`config.mk`:
```
export PLATFORM = asap7
export DESIGN_NAME = pwm_ramp_ctrl
export DESIGN_NICKNAME = d
export VERILOG_FILES = /design/src/rtl/pwm_pkg.sv /design/src/rtl/pwm_core.sv /design/src/rtl/pwm_ramp_ctrl.sv
export SDC_FILE = /design/constraint.sdc
export NUM_CORES = 1
export LEC_CHECK = 0
export ABC_AREA = 1
export BUFFER_PORTS_ARGS = -buffer_cell BUFx2_ASAP7_75t_R
export CORE_MARGIN = 1
export CORE_UTILIZATION = 56
export CORNER = BC
export DETAILED_ROUTE_END_ITERATION = 7
export PLACE_DENSITY_LB_ADDON = 0.12
export SYNTH_ARGS = -nofsm -noshare
export SYNTH_HDL_FRONTEND = slang
export SYNTH_HIERARCHICAL = 1
export SYNTH_MINIMUM_KEEP_SIZE = 0
export SYNTH_SLANG_ARGS = --single-unit
```
`constraint.sdc`:
```
# times in ps, capacitances in fF
create_clock -name clk -period 415 [get_ports clk]
set_clock_uncertainty 10 [all_clocks]
set_input_delay 124.5 -clock clk [delete_from_list [all_inputs] [get_ports clk]]
set_output_delay 124.5 -clock clk [all_outputs]
set_load 2 [all_outputs]
```
`src/rtl/pwm_pkg.sv`:
```
// pwm_pkg: state encoding, default counter width and speed-to-target mapping shared by the PWM ramp controller.
package pwm_pkg;
   typedef enum logic [1:0] {IDLE, RAMP_UP, RUN, RAMP_DOWN} state_e;
   localparam int CNT_W_DEF = 8;
   function automatic logic [15:0] speed_target(input logic [2:0] speed, input int w);
      return 16'(speed) << (w - 3);
   endfunction
endpackage

```
`src/rtl/pwm_core.sv`:
```
// pwm_core: free-running period counter and registered compare; duty_i is the duty that applies from the next cycle.
module pwm_core
   import pwm_pkg::*;
#(
   parameter int CNT_W = CNT_W_DEF
) (
   input  logic             clk,
   input  logic             rst_n,
   input  logic             ena_i,
   input  logic [CNT_W-1:0] duty_i,
   output logic             pwm_o,
   output logic             period_end_o
);
   logic [CNT_W-1:0] cnt_q, cnt_d;
   logic             pwm_q;
   assign cnt_d        = ena_i ? cnt_q + 1'b1 : '0;
   assign period_end_o = &cnt_q;
   assign pwm_o        = pwm_q;
   // comparing next count with next duty keeps pwm aligned with the registered count
   always_ff @(posedge clk or negedge rst_n)
      if (!rst_n) begin
         cnt_q <= '0;
         pwm_q <= 1'b0;
      end else begin
         cnt_q <= cnt_d;
         pwm_q <= cnt_d < duty_i;
      end
endmodule

```
`src/rtl/pwm_ramp_ctrl.sv`:
```
// pwm_ramp_ctrl: soft-start/stop duty sequencer; define PWM_SOFT_STOP_EN to ramp down on stop instead of cutting at the next period end.
module pwm_ramp_ctrl
   import pwm_pkg::*;
#(
   parameter int CNT_W = CNT_W_DEF,
   parameter int STEP  = 16
) (
   input  logic             clk,
   input  logic             rst_n,
   input  logic             ena,
   input  logic             start,
   input  logic             stop,
   input  logic [2:0]       speed,
   output logic             pwm,
   output logic [CNT_W-1:0] duty,
   output logic             busy,
   output logic             at_target
);
`ifdef PWM_SOFT_STOP_EN
   localparam logic HARD_STOP = 1'b0;
`else
   localparam logic HARD_STOP = 1'b1;
`endif
   state_e           state_q, state_d;
   logic [CNT_W-1:0] duty_q, duty_d, target_q, target_d, goal, up_sat, dn_sat, nxt;
   logic [CNT_W:0]   up_w, dn_w;
   logic             stop_pend_q, stop_pend_d, period_end;
   assign target_d = !ena ? '0 : period_end ? CNT_W'(speed_target(speed, CNT_W)) : target_q;
   assign goal     = stop_pend_q ? '0 : target_d;
   assign up_w     = {1'b0, duty_q} + (CNT_W+1)'(STEP);
   assign dn_w     = {1'b0, duty_q} - (CNT_W+1)'(STEP);
   assign up_sat   = up_w > {1'b0, goal} ? goal : up_w[CNT_W-1:0];
   assign dn_sat   = dn_w[CNT_W] || dn_w[CNT_W-1:0] < goal ? goal : dn_w[CNT_W-1:0];
   assign nxt      = (HARD_STOP && stop_pend_q) || goal == duty_q ? goal : goal > duty_q ? up_sat : dn_sat;
   always_comb begin
      state_d     = state_q;
      duty_d      = duty_q;
      stop_pend_d = stop_pend_q;
      if (period_end && state_q != IDLE) begin
         duty_d      = nxt;
         stop_pend_d = stop_pend_q && nxt != goal;
         state_d     = nxt == goal ? (stop_pend_q ? IDLE : RUN) : goal > duty_q ? RAMP_UP : RAMP_DOWN;
      end
      if (state_q == IDLE) begin
         if (start && !stop && speed != '0) state_d = RAMP_UP;
      end else if (stop && !stop_pend_q) begin
         stop_pend_d = 1'b1;
         state_d     = HARD_STOP ? state_d : RAMP_DOWN;
      end else if (start && !stop && stop_pend_q) begin
         stop_pend_d = 1'b0;
         state_d     = RAMP_UP;
      end
      if (!ena) begin
         state_d     = IDLE;
         duty_d      = '0;
         stop_pend_d = 1'b0;
      end
   end
   always_ff @(posedge clk or negedge rst_n)
      if (!rst_n) begin
         state_q     <= IDLE;
         duty_q      <= '0;
         target_q    <= '0;
         stop_pend_q <= 1'b0;
      end else begin
         state_q     <= state_d;
         duty_q      <= duty_d;
         target_q    <= target_d;
         stop_pend_q <= stop_pend_d;
      end
   assign duty      = duty_q;
   assign busy      = state_q == RAMP_UP || state_q == RAMP_DOWN;
   assign at_target = state_q == RUN;
   pwm_core #(.CNT_W(CNT_W)) u_core (
      .clk          (clk),
      .rst_n        (rst_n),
      .ena_i        (ena),
      .duty_i       (duty_d),
      .pwm_o        (pwm),
      .period_end_o (period_end)
   );
endmodule

```
* Word-level counts from Yosys, hierarchy flattened
Index checks and enable logic that the tools add are counted.
** Storage, ports and cells
- Register bits :: 28
- Input bits :: 8
- Output and inout bits :: 11
- Logic and storage cells :: 58
** Cells by class
- Add/sub/neg operators :: 3
- Order comparisons :: 4
- Equality and inequality tests :: 6
- Mux-type cells :: 24
- Reduce and logical (&&, ||, !) cells :: 15
** Operators with widths (number)
- $mux 8 :: 10
- $mux 2 :: 9
- $eq 8x8->1 :: 2
- $lt 8x8->1 :: 2
- $add 8x5->9 const B :: 1
- $gt 9x8->1 :: 1
- $sub 8x5->9 const B :: 1
- $add 8x1->8 const B :: 1
- $gt 8x8->1 :: 1
- $ne 8x8->1 :: 1
- $reduce_and 8->1 :: 1
- $logic_and 1x1->1 :: 6
- $mux 1 :: 5
- $eq 2x2->1 const B :: 2
- $logic_or 1x1->1 :: 3
- $reduce_bool 3->1 :: 1
- $eq 2x1->1 const B :: 1
- $logic_not 1->1 :: 2
- $logic_not 2->1 :: 1
- $reduce_bool 2->1 :: 1

* Logic depth before layout (Yosys ltp)
Gate-level depths: netlist of the first run.
- Depth in word-level cells :: 16
- Depth in mapped cells :: 26
- Gate-level depth less buffers :: 25

* Hierarchy
The synthesis of the first run kept the hierarchy.
** By module, submodules not included
- pwm_ramp_ctrl :: instances 1, cells an instance 283, area each 34.176 µm², seq. area each 7.203 µm²
- pwm_core :: instances 1, cells an instance 88, area each 11.533 µm², seq. area each 3.412 µm²

* Least setup slack after synthesis of the first run
OpenSTA, ideal clock, no wires.
- Path type :: reg2reg
- From :: reg u_core.cnt_q[0]
- To :: reg u_core.pwm_q, in the netlist u_core/pwm_o
- Setup time :: 15.1 ps
- Data arrival time :: 419.8 ps
- Data required time :: 389.9 ps
- Path slack :: -29.8 ps
- Cell stages (with the launch flop) :: 24
- Path buffers :: 1
- Period minus slack after synthesis :: 444.8 ps
- Path through :: DFFASRHQNx1 -> NOR2x2 -> NAND3x2 -> NOR2x2 -> AND2x2 -> BUFx12f -> INVx6 -> NAND2x1 -> NAND3x2 -> XOR2x2 -> NAND2x1 -> NOR2x1 -> NAND2x2 -> NAND2x2 -> AOI21x1 -> AND2x4 -> OA21x2 -> AND2x2 -> INVx1 -> NAND3x1 -> OAI21x1 -> OAI21x1 -> OAI21x1 -> AOI21x1
** On the way
- Longest elaborated chain between the ends :: 12
- Elaborated cells on any way between the ends :: 20
- Classes of those cells :: 1 x add/sub; 4 x order compare; 1 x eq/ne; 10 x mux; 4 x reduce/logical
** Ends and longest elaborated chain
- start, declared :: line pwm_core.sv:14 : logic [CNT_W-1:0] cnt_q, cnt_d;
- start signal, assigned :: line pwm_core.sv:25 : cnt_q <= cnt_d;
- $reduce_and 8->1 (*) :: line pwm_core.sv:17 : assign period_end_o = &cnt_q;
- net period_end :: line pwm_ramp_ctrl.sv:27 : logic stop_pend_q, stop_pend_d, period_end;
- $mux 8 (2 in series) :: line pwm_ramp_ctrl.sv:28 : assign target_d = !ena ? '0 : period_end ? CNT_W'(speed_target(speed, CNT_W)) : target_q;
- $mux 8 :: line pwm_ramp_ctrl.sv:29 : assign goal = stop_pend_q ? '0 : target_d;
- $lt 8x8->1 :: line pwm_ramp_ctrl.sv:33 : assign dn_sat = dn_w[CNT_W] || dn_w[CNT_W-1:0] < goal ? goal : dn_w[CNT_W-1:0];
- $logic_or 1x1->1 :: line pwm_ramp_ctrl.sv:33
- $mux 8 :: line pwm_ramp_ctrl.sv:33
- $mux 8 (2 in series) :: line pwm_ramp_ctrl.sv:34 : assign nxt = (HARD_STOP && stop_pend_q) || goal == duty_q ? goal : goal > duty_q ? up_sat : dn_sat;
- $mux 8 (*) :: line pwm_ramp_ctrl.sv:39 : if (period_end && state_q != IDLE) begin
- $mux 8 (*) :: line pwm_ramp_ctrl.sv:53 : if (!ena) begin
- net duty_d[2] :: line pwm_ramp_ctrl.sv:25 : logic [CNT_W-1:0] duty_q, duty_d, target_q, target_d, goal, up_sat, dn_sat, nxt;
- $lt 8x8->1 (*) :: line pwm_core.sv:26 : pwm_q <= cnt_d < duty_i;
- end signal, assigned :: line pwm_core.sv:26
- end, declared :: line pwm_core.sv:15 : logic pwm_q;
Mark *: on every way through the listed nets, which the timed path passes. The rest lies on a longest branch.

* Worst setup path in the final report of the first run
Ends and elaborated chain as after synthesis.

==> results of run 1 <==
[metrics by stage]
| stage | hold slack (ps) | cell area [sq um] | power (mW) | setup slack [ps] | utilization |
|---|---|---|---|---|---|
| global route | 38.91 | 57.14 | 0.1422 | -14.23 | 0.7154 |
| detailed placement | 36.93 | 54.86 | 0.09041 | -32.98 | 0.6869 |
| global placement | 36.33 | 54.86 | 0.09012 | -27.52 | 0.6869 |
| CTS | 35.98 | 56.47 | 0.1373 | 0.3382 | 0.7070 |
| finish | 35.83 | 57.14 | 0.1373 | -0.7128 | 0.7154 |
| floorplan | 34.77 | 47.21 | 0.08324 | -14.61 | - |
[final timing paths]
check                           slack, ps         endpoint  cells past startpoint       startpoint
worst max-delay path                 -0.7     u_core/pwm_o                     23  u_core/cnt_q[0]
worst min-delay path                   36      target_q[0]                      1      target_q[0]
worst max register to register       -0.7     u_core/pwm_o                     23  u_core/cnt_q[0]
worst min register to register         36      target_q[0]                      1      target_q[0]
max in group asynchronous             288  u_core/cnt_q[5]                      1            rst_n
min in group asynchronous              79      stop_pend_q                      1            rst_n
[sequential cells by signal, summed over array words and instances, names as in the netlist]
signal        cells
duty              8
target_q          8
u_core/cnt_q      8
state_q           2
stop_pend_q       1
u_core/pwm_o      1
[where the power goes]
group	leakage (nW)	switching, mW	total (mW)	internal, mW
sequential	2.81	0.00118	0.0592	0.0580
clock	0.179	0.0349	0.0465	0.0115
combinational	36.5	0.0215	0.0316	0.0101
[area by class of cell]
type                    count  area, sq um  area share
inverters                  70        3.324     0.05818
flip-flops and latches     28        10.61      0.1858
clock inverters             1      0.07290    0.001276
well taps                  66        1.925     0.03368
tie cells                  28        1.225     0.02143
multi-input cells         263        31.30      0.5478
clock buffers               3       0.2187    0.003828
repair buffers             97        8.456      0.1480
[critical path, stage by stage (launching register included)]
cell and delay, ps:
DFFASRHQNx1 57, NOR2x2 16, NAND3x2 11, NOR2x2 10, AND2x6 23, INVx8 10, OAI21x1 19, NOR3x2 21
BUFx3 21, XOR2x2 24, NOR2x1 9, NAND2x1 9, NOR2x1 11, OAI21x1 14, AOI21x1 13, AND2x4 19
OA21x2 23, AND2x4 19, NAND3x1 14, OAI21x1 11, NOR2x1 10, OAI21x1 10, OAI21x1 12, AOI21x1 7
[cells in the mapped netlist]
cell type	count
BUFx3	4
AND3x1	4
NAND2x2	9
INVx2	6
OAI22x1	1
NAND3x2	2
BUFx6f	1
NOR2x2	12
TIEHIx1	2
INVx1	62
NOR3x1	7
XNOR2x2	1
AOI21x1	37
MAJx2	3
INVx6	1
XOR2x2	12
BUFx2	1
OAI21x1	39
OR4x1	3
OA211x2	1
INVx3	1
BUFx12f	2
AND2x4	2
NAND3x1	19
DFFASRHQNx1	28
NAND2x1	44
XOR2x1	1
OR2x2	1
AO21x1	9
NOR3x2	1
NOR2x1	33
AND2x2	12
OA21x2	8
AOI211x1	2
[cell families after synthesis]
logic type / synth area share
other cells: 0.001914
buf+inv: 0.09506
xor+xnor: 0.04944
simple gates: 0.3703
fa+ha+maj: 0.008612
compound gates: 0.2424
flops: 0.2322
[routing by layer]
layer  track usage  vias up  wire length (um)  part of all wire
M2          0.2018     1870               329              0.38
M4         0.01084       15                46             0.052
M1               -     1379                 -                 -
M3          0.2131      118               489              0.56
M5         0.01195        0                12             0.014
M6               0        0                 0                 0
M7               0        -                 0                 0
[timing repair]
item | CTS | global route
endpoints found under the setup margin | 1 | 1
resized for setup | 2 | 2
pin swaps | 16 | 8
endpoints found under the hold margin | 0 | 0
setup buffers | 12 | 6
==> impl_metrics.tcl, run 1 <==
set metrics [dict create \
    gp_congestion 0.5842 \
    overflow 0 \
    numPortBuffers 18 \
    fin_crit_ps 415.7 \
    cts_sinks 28 \
    viasPerCell 6.083 \
    hpwlAfterDp_um 715.1 \
    tightestPinTransition_ps 97.98 \
    avgSynthCellArea_sq_um 0.1232 \
    rsz0062_at_grt "yes" \
    coreArea_sq_um 79.87 \
    p_leak_nw 39.47 \
    root_buffer "BUFx2" \
    yosys.area.top_type_share 0.2322 \
    ys_types 34 \
    n_antenna_cell 0 \
    violations "setup timing" \
    min_path_type "flip-flop to flip-flop" \
    yosysWarnings 33 \
    fin_nets 499 \
    nFillCells 469 \
    htreeDepth 1 \
    drc_errors 0 \
    rows 33 \
    grt_pass1_wl_um 1470 \
    yosysTopAreaCell "DFFASRHQNx1" \
    setup_tns_ps -0.7128 \
    wl_per_cell_um 1.577 \
    cts_tree "built" \
    die_h_um 11.03 \
    cts_buffer_depth 2 \
    hold_viol 0 \
    synthCells 371 \
    syn_to_final_growth_pct 25.01 \
    start_kind "flip-flop" \
    layoutNonFillerInstCount 556 \
    status "finished, violations left" \
    ir_drop_uv 1485 \
    crit_required_ps 444 \
    max_cap_viol_count 0 \
    ant_nets 0 \
    crit_fanout 7 \
    dieArea_sq_um 121.7 \
    vias 3382 \
    ctsHoldBuffers 0 \
    slew_headroom 0.6938 \
    grt_max_degree 29 \
    worstPathArrival_ps 445 \
    setup_viol_count_final 1 \
    synth.cell_area_sq_um 45.71 \
    final_cell_mix "BUFx3 (75), INVx1 (59), NAND2x1 (42)" \
    period_share 1.002 \
    drt_pass1_iterations 3 \
    clk_latency_ps 41 \
    grt_pass1_vias 3282 \
    die_x_um 11.03 \
    fmax_mhz 2406 \
    cts.clk_slew.worst_paths_ps 40 \
    dp.cells 534 \
    ys_seq_elements 28 \
    wirelength_um 877 \
    grt_usage 0.09174 \
    timing.final.ws_setup_ps -0.7128 \
    p_per_area_nw_per_um2 2402 \
    initial_core_util 0.5723 \
    final_common_cell "BUFx3" \
    numCtsBuffers 3 \
    critPathKind "flip-flop to flip-flop" \
    ys_seq_area_frac 0.2322 \
    drt_iter0_drc 34 \
    ioPinCount 19 \
    drive_gt1_frac 0.3673 \
    slew_viol_final 0 \
    worst_setup_path_end_kind "flip-flop" \
    synthTopCellsByArea "DFFASRHQNx1 (23%), OAI21x1 (10%), AOI21x1 (9.4%)" \
]
Power figures use the tool's default switching activity.
==> inputs of run 2 (changes only) <==
- CORE_UTILIZATION: 56 -> 60
- clock period: 415 -> 440 ps (I/O delays scaled with it)
==> run 2 against run 1 <==
The run now ends clean. Sequential share of layout area is 0.49 points higher. Count of clock-buffer cells in the layout stayed put. Via count is 0.33% lower. Critical endpoint unchanged. Largest cell class unchanged.
==> impl_metrics.tcl, run 2 (same netlist as run 1, synthesis figures left out) <==
set metrics [dict create \
    status "complete, no violations" \
    worstReg2RegStart "u_core/cnt_q[2]" \
    place_ws_ps -13.53 \
    hpwlAfterDp_um 699.5 \
    drive_gt1_frac 0.3459 \
    ant_nets 0 \
    ioPinCount 19 \
    grt_pass1_wl_um 1390 \
    min_path_type "flip-flop to flip-flop" \
    nFillCells 390 \
    drt-m2-wl_um 332 \
    m4WireLength_um 51 \
    root_buffer "BUFx2" \
    viasPerCell 6.231 \
    critPathLaunch "u_core/cnt_q[2]" \
    wirelength_um 864 \
    ir_drop_uv 1517 \
    rr_endpoint "u_core/pwm_o" \
    p_total_mw 0.1277 \
    cts_buffer_depth 2 \
    grt_pass1_vias 3085 \
    final_util 0.7413 \
    coreArea_sq_um 75.12 \
    cts_tree "built" \
    ctsHoldBuffers 0 \
    clk_latency_ps 42 \
    ff_latch_area_sq_um 10.61 \
    drt_pass1_iterations 3 \
    wl_per_cell_um 1.597 \
    drt_iter0_drc 48 \
    setup_viol_count_final 0 \
    crit_fanout 8 \
    route.m3.wl_um 465 \
    p_per_area_nw_per_um2 2294 \
    initial_core_util 0.6085 \
    hold_viol 0 \
    cts.clk_slew.worst_paths_ps 41 \
    n_antenna_cell 0 \
    period_share 0.9695 \
    start_kind "flip-flop" \
    setup_tns_ps 0 \
    timing.final.ws_setup_ps 13.41 \
    die_x_um 10.73 \
    hold_path_depth 1 \
    rsz0062_at_grt "no" \
    reg2reg_depth 23 \
    slew_viol_final 0 \
    vias 3371 \
    overflow 0 \
    p_seq_frac 0.437 \
    dieArea_sq_um 115.1 \
    hp-start "target_q[0]" \
    dp.cells 521 \
    slew_headroom 0.6863 \
    design_area_sq_um 55.68 \
    critPathKind "flip-flop to flip-flop" \
    numPortBuffers 18 \
    grt_usage 0.09457 \
    worst_setup_path_end_kind "flip-flop" \
    crit_required_ps 457 \
    fmax_mhz 2344 \
    fin_nets 486 \
    numCtsBuffers 3 \
    holdWs_ps 35.65 \
    power.internal_mw 0.07422 \
    p_sw_frac 0.4187 \
    gp_congestion 0.5618 \
    drc_errors 0 \
    layoutNonFillerInstCount 541 \
    worstPathArrival_ps 444 \
    pwr-share-clk 0.338 \
    tightestPinTransition_ps 100.4 \
    final_cell_mix "BUFx3 (63), INVx1 (61), NAND2x1 (42)" \
    multi_input_area_sq_um 31.13 \
    holdPathEnd "target_q[0]" \
    syn_to_final_growth_pct 21.82 \
    grt_max_degree 29 \
    final_common_cell "BUFx3" \
    combPwrFrac 0.225 \
    fin_crit_ps 426.6 \
    max_cap_viol_count 0 \
    die_h_um 10.73 \
    placed_cell_area_sq_um 53.54 \
    cts_sinks 28 \
    rows 32 \
    htreeDepth 1 \
    rrSetupSlack_ps 13 \
    p_leak_nw 37.52 \
    power_switching_mw 0.05348 \
]
==> run 2: cell types whose count changed in the layout (fill, tap and decap cells not counted) <==
| cell | previous run | this run |
|---|---|---|
| INVx1 | 59 | 61 |
| INVx2 | 9 | 7 |
| AND2x4 | 5 | 2 |
| AND2x2 | 8 | 11 |
| BUFx6f | 4 | 3 |
| BUFx3 | 75 | 63 |
==> run 2: layer usage <==
metal | GRT usage | share of wire
M7 | 0 | 0
M4 | 0.01435 | 0.059
M2 | 0.2100 | 0.38
M5 | 0.01752 | 0.016
M3 | 0.2137 | 0.54
M6 | 0 | 0
==> run 2: power groups by stage <==
stage	logic, mW	registers (mW)	clock network [mW]
final	0.0287	0.0558	0.0432
after detailed placement	0.0271	0.0578	0
after global placement	0.0270	0.0578	0
after global routing	0.0302	0.0559	0.0453
after CTS	0.0275	0.0560	0.0432
after floorplan	0.0205	0.0580	0
==> run 2: worst max-delay path by stage <==
stage                               to
after floorplan           u_core/pwm_o
after global placement    u_core/pwm_o
after detailed placement  u_core/pwm_o
after CTS                 u_core/pwm_o
after global routing      u_core/pwm_o
final                     u_core/pwm_o
==> run 2: final cells by class <==
cell class | count | area share
inverter | 70 | 0.05918
sequential | 28 | 0.1906
clock buffer | 3 | 0.003928
multi-input combinational | 263 | 0.5590
tap | 64 | 0.03352
clock inverter | 1 | 0.001309
timing repair buffer | 84 | 0.1304
tie | 28 | 0.02200
==> run 2: timing repair <==
item	4_1_cts	5_1_grt
gates resized for setup	0	7
setup buffers	1	15
gates cloned	0	0
pin swaps	0	12
endpoints found under the setup margin	1	1
==> run 2: worst max-delay path, stage by stage, from the launching register on <==
cell	delay, ps
DFFASRHQNx1	55
NOR2x2	19
NAND3x2	20
NOR2x2	13
AND2x6	24
INVx8	11
OAI21x1	14
NOR3x2	22
XOR2x2	31
NAND2x2	10
BUFx3	14
OAI21x1	7
OAI21x1	13
INVx1	9
NAND2x1	13
AND2x4	18
INVx2	8
AOI211x1	11
OA21x2	22
INVx1	12
AO21x1	20
OAI21x1	7
OAI21x1	10
AOI21x1	9
==> inputs of run 3 (changes only) <==
- CTS_BUF_LIST: unset -> BUFx16f_ASAP7_75t_R
==> run 3 against run 2 <==
Count of clock-buffer cells in the layout did not move. Worst hold slack improved by 1.2 ps. Combinational power is 2% lower. Cell count fell by 1.3%. Register-to-register slack about the same. Power rose by 45%. Die area is the same. Sequential power up 1%. Setup slack got worse by 0.43 ps. Maximum frequency decreased by 0.10%. Critical path depth is 1 higher. Critical path type unchanged. Highest routed layer unchanged.
==> impl_metrics.tcl, run 3 (same netlist as run 1, synthesis figures left out) <==
set metrics [dict create \
    hpwlAfterDp_um 699.5 \
    hp-start "target_q[0]" \
    combPwrFrac 0.152 \
    drc_errors 0 \
    final_common_cell "INVx1" \
    nFillCells 399 \
    start_kind "flip-flop" \
    p_per_area_nw_per_um2 3350 \
    dp.cells 521 \
    fin_crit_ps 427.0 \
    crit_family "simple AND/OR/NAND/NOR gates" \
    viasPerCell 6.225 \
    fin_nets 479 \
    slew_viol_final 0 \
    drt_pass1_iterations 4 \
    rows 32 \
    crit_fanout 8 \
    n_antenna_cell 0 \
    numCtsBuffers 3 \
    overflow 0 \
    grt_pass1_wl_um 1397 \
    clk_latency_ps 30 \
    root_buffer "BUFx16f" \
    ant_nets 0 \
    cp_common_cell "OAI21x1" \
    grt_max_degree 29 \
    fmax_mhz 2342 \
    grt_pass1_vias 3096 \
    worstPathCellList "NOR2x2, NAND3x2, NOR2x2, AND2x6, BUFx3, NOR2x2, NAND2x1, OAI21x1, BUFx3, OAI21x1, INVx1, OAI21x1, OAI21x1, AOI21x1, NAND2x1, AND2x4, OA21x2, AND2x2, INVx1, NAND3x1, OAI21x1, OAI21x1, OAI21x1, AOI21x1" \
    drt_iter0_drc 73 \
    pwr-share-clk 0.545 \
    p_leak_nw 37.32 \
    placed_cell_area_sq_um 53.54 \
    route.m3.wl_um 465 \
    status "complete, no violations" \
    path_buf_inv 4 \
    design_area_sq_um 55.48 \
    wirelength_um 862 \
    final_cell_mix "INVx1 (62), BUFx3 (56), NAND2x1 (43)" \
    p_seq_frac 0.303 \
    setup_viol_count_final 0 \
    worstPathArrival_ps 434 \
    worstReg2RegStart "u_core/cnt_q[5]" \
    critPathKind "flip-flop to flip-flop" \
    cts_sinks 28 \
    cpMaxStageDelayCell "DFFASRHQNx1" \
    initial_core_util 0.6085 \
    max_cap_viol_count 0 \
    dieArea_sq_um 115.1 \
    m4WireLength_um 53 \
    drt-m2-wl_um 327 \
    layoutNonFillerInstCount 534 \
    slew_headroom 0.6883 \
    drive_gt1_frac 0.3277 \
    ir_drop_uv 3208 \
    critPathLaunch "u_core/cnt_q[5]" \
    ioPinCount 19 \
    power_switching_mw 0.05850 \
    tightestPinTransition_ps 99.73 \
    slowest_delay_ps 52 \
    grt_usage 0.09546 \
    gp_congestion 0.5618 \
    period_share 0.9705 \
    p_sw_frac 0.3148 \
    die_x_um 10.73 \
    hold_viol 0 \
    power.internal_mw 0.1273 \
    min_path_type "flip-flop to flip-flop" \
    coreArea_sq_um 75.12 \
    htreeDepth 1 \
    cts_tree "built" \
    syn_to_final_growth_pct 21.37 \
    numPortBuffers 18 \
    wl_per_cell_um 1.614 \
    vias 3324 \
    die_h_um 10.73 \
    crit_required_ps 447 \
    cts.clk_slew.worst_paths_ps 12 \
    worst_setup_path_end_kind "flip-flop" \
    cts_buffer_depth 2 \
]
run 3: cell count changes in the layout (fill, tap and decap cells not counted), sizes merged:
cell,delta
BUF,-7
run 3: final timing paths:
path | end | slack [ps] | depth (start not counted)
setup / recovery | u_core/pwm_o | 13 | 24
hold reg to reg | target_q[0] | 37 | 1
max in group asynchronous | target_q[2] | 293 | 1
setup reg to reg | u_core/pwm_o | 13 | 24
min in group asynchronous | stop_pend_q | 104 | 1
hold / removal | target_q[0] | 37 | 1
run 3: layout make-up:
class / count / area, sq um / area share
multi-input combinational: 263 / 30.81 / 0.5553
sequential: 28 / 10.61 / 0.1913
timing repair buffer: 77 / 6.648 / 0.1198
inverter: 70 / 3.281 / 0.05913
tap: 64 / 1.866 / 0.03364
tie: 28 / 1.225 / 0.02208
clock buffer: 3 / 0.9623 / 0.01735
clock inverter: 1 / 0.07290 / 0.001314
run 3: layer usage:
layer,vias to the layer above,GRT usage,part of all wire
M6,0,0,0
M2,1837,0.2113,0.38
M1,1341,-,-
M7,-,0,0
M5,0,0.01640,0.017
M3,127,0.2142,0.54
M4,19,0.01829,0.061
run 3: per-stage QoR:
step | power (mW) | setup TNS [ps] | setup slack (ps) | utilization | hold slack (ps)
CTS | 0.1859 | 0 | 3.301 | 0.7265 | 36.89
detailed placement | 0.08497 | -13.53 | -13.53 | 0.7127 | 36.58
global placement | 0.08475 | -10.72 | -10.72 | 0.7127 | 36.09
global route | 0.1908 | -0.2078 | -0.2078 | 0.7385 | 38.69
finish | 0.1858 | 0 | 12.98 | 0.7385 | 36.89
floorplan | 0.07844 | 0 | 0.9295 | - | 34.77
run 3: power by group through the flow:
stage | logic, mW | clock network [mW] | registers, mW
6_report | 0.0282 | 0.101 | 0.0564
5_1_grt | 0.0296 | 0.105 | 0.0564
4_1_cts | 0.0272 | 0.102 | 0.0567
3_5_place_dp | 0.0271 | 0 | 0.0578
3_3_place_gp | 0.0270 | 0 | 0.0578
2_1_floorplan | 0.0205 | 0 | 0.0580
run 3: repair_timing:
action | 4_1_cts | 5_1_grt
endpoints found under the setup margin | 0 | 1
gates resized for setup | 0 | 3
setup buffers | 0 | 9
hold buffers | 0 | 0
run 3: worst register-to-register path: stages (launching register included):
cell and delay, ps:
DFFASRHQNx1 52, NOR2x2 19, NAND3x2 17, NOR2x2 14
AND2x6 25, BUFx3 19, NOR2x2 12, NAND2x1 14
OAI21x1 17, BUFx3 20, OAI21x1 11, INVx1 10
OAI21x1 9, OAI21x1 11, AOI21x1 12, NAND2x1 17
AND2x4 19, OA21x2 20, AND2x2 17, INVx1 11
NAND3x1 17, OAI21x1 11, OAI21x1 12, OAI21x1 8
AOI21x1 9
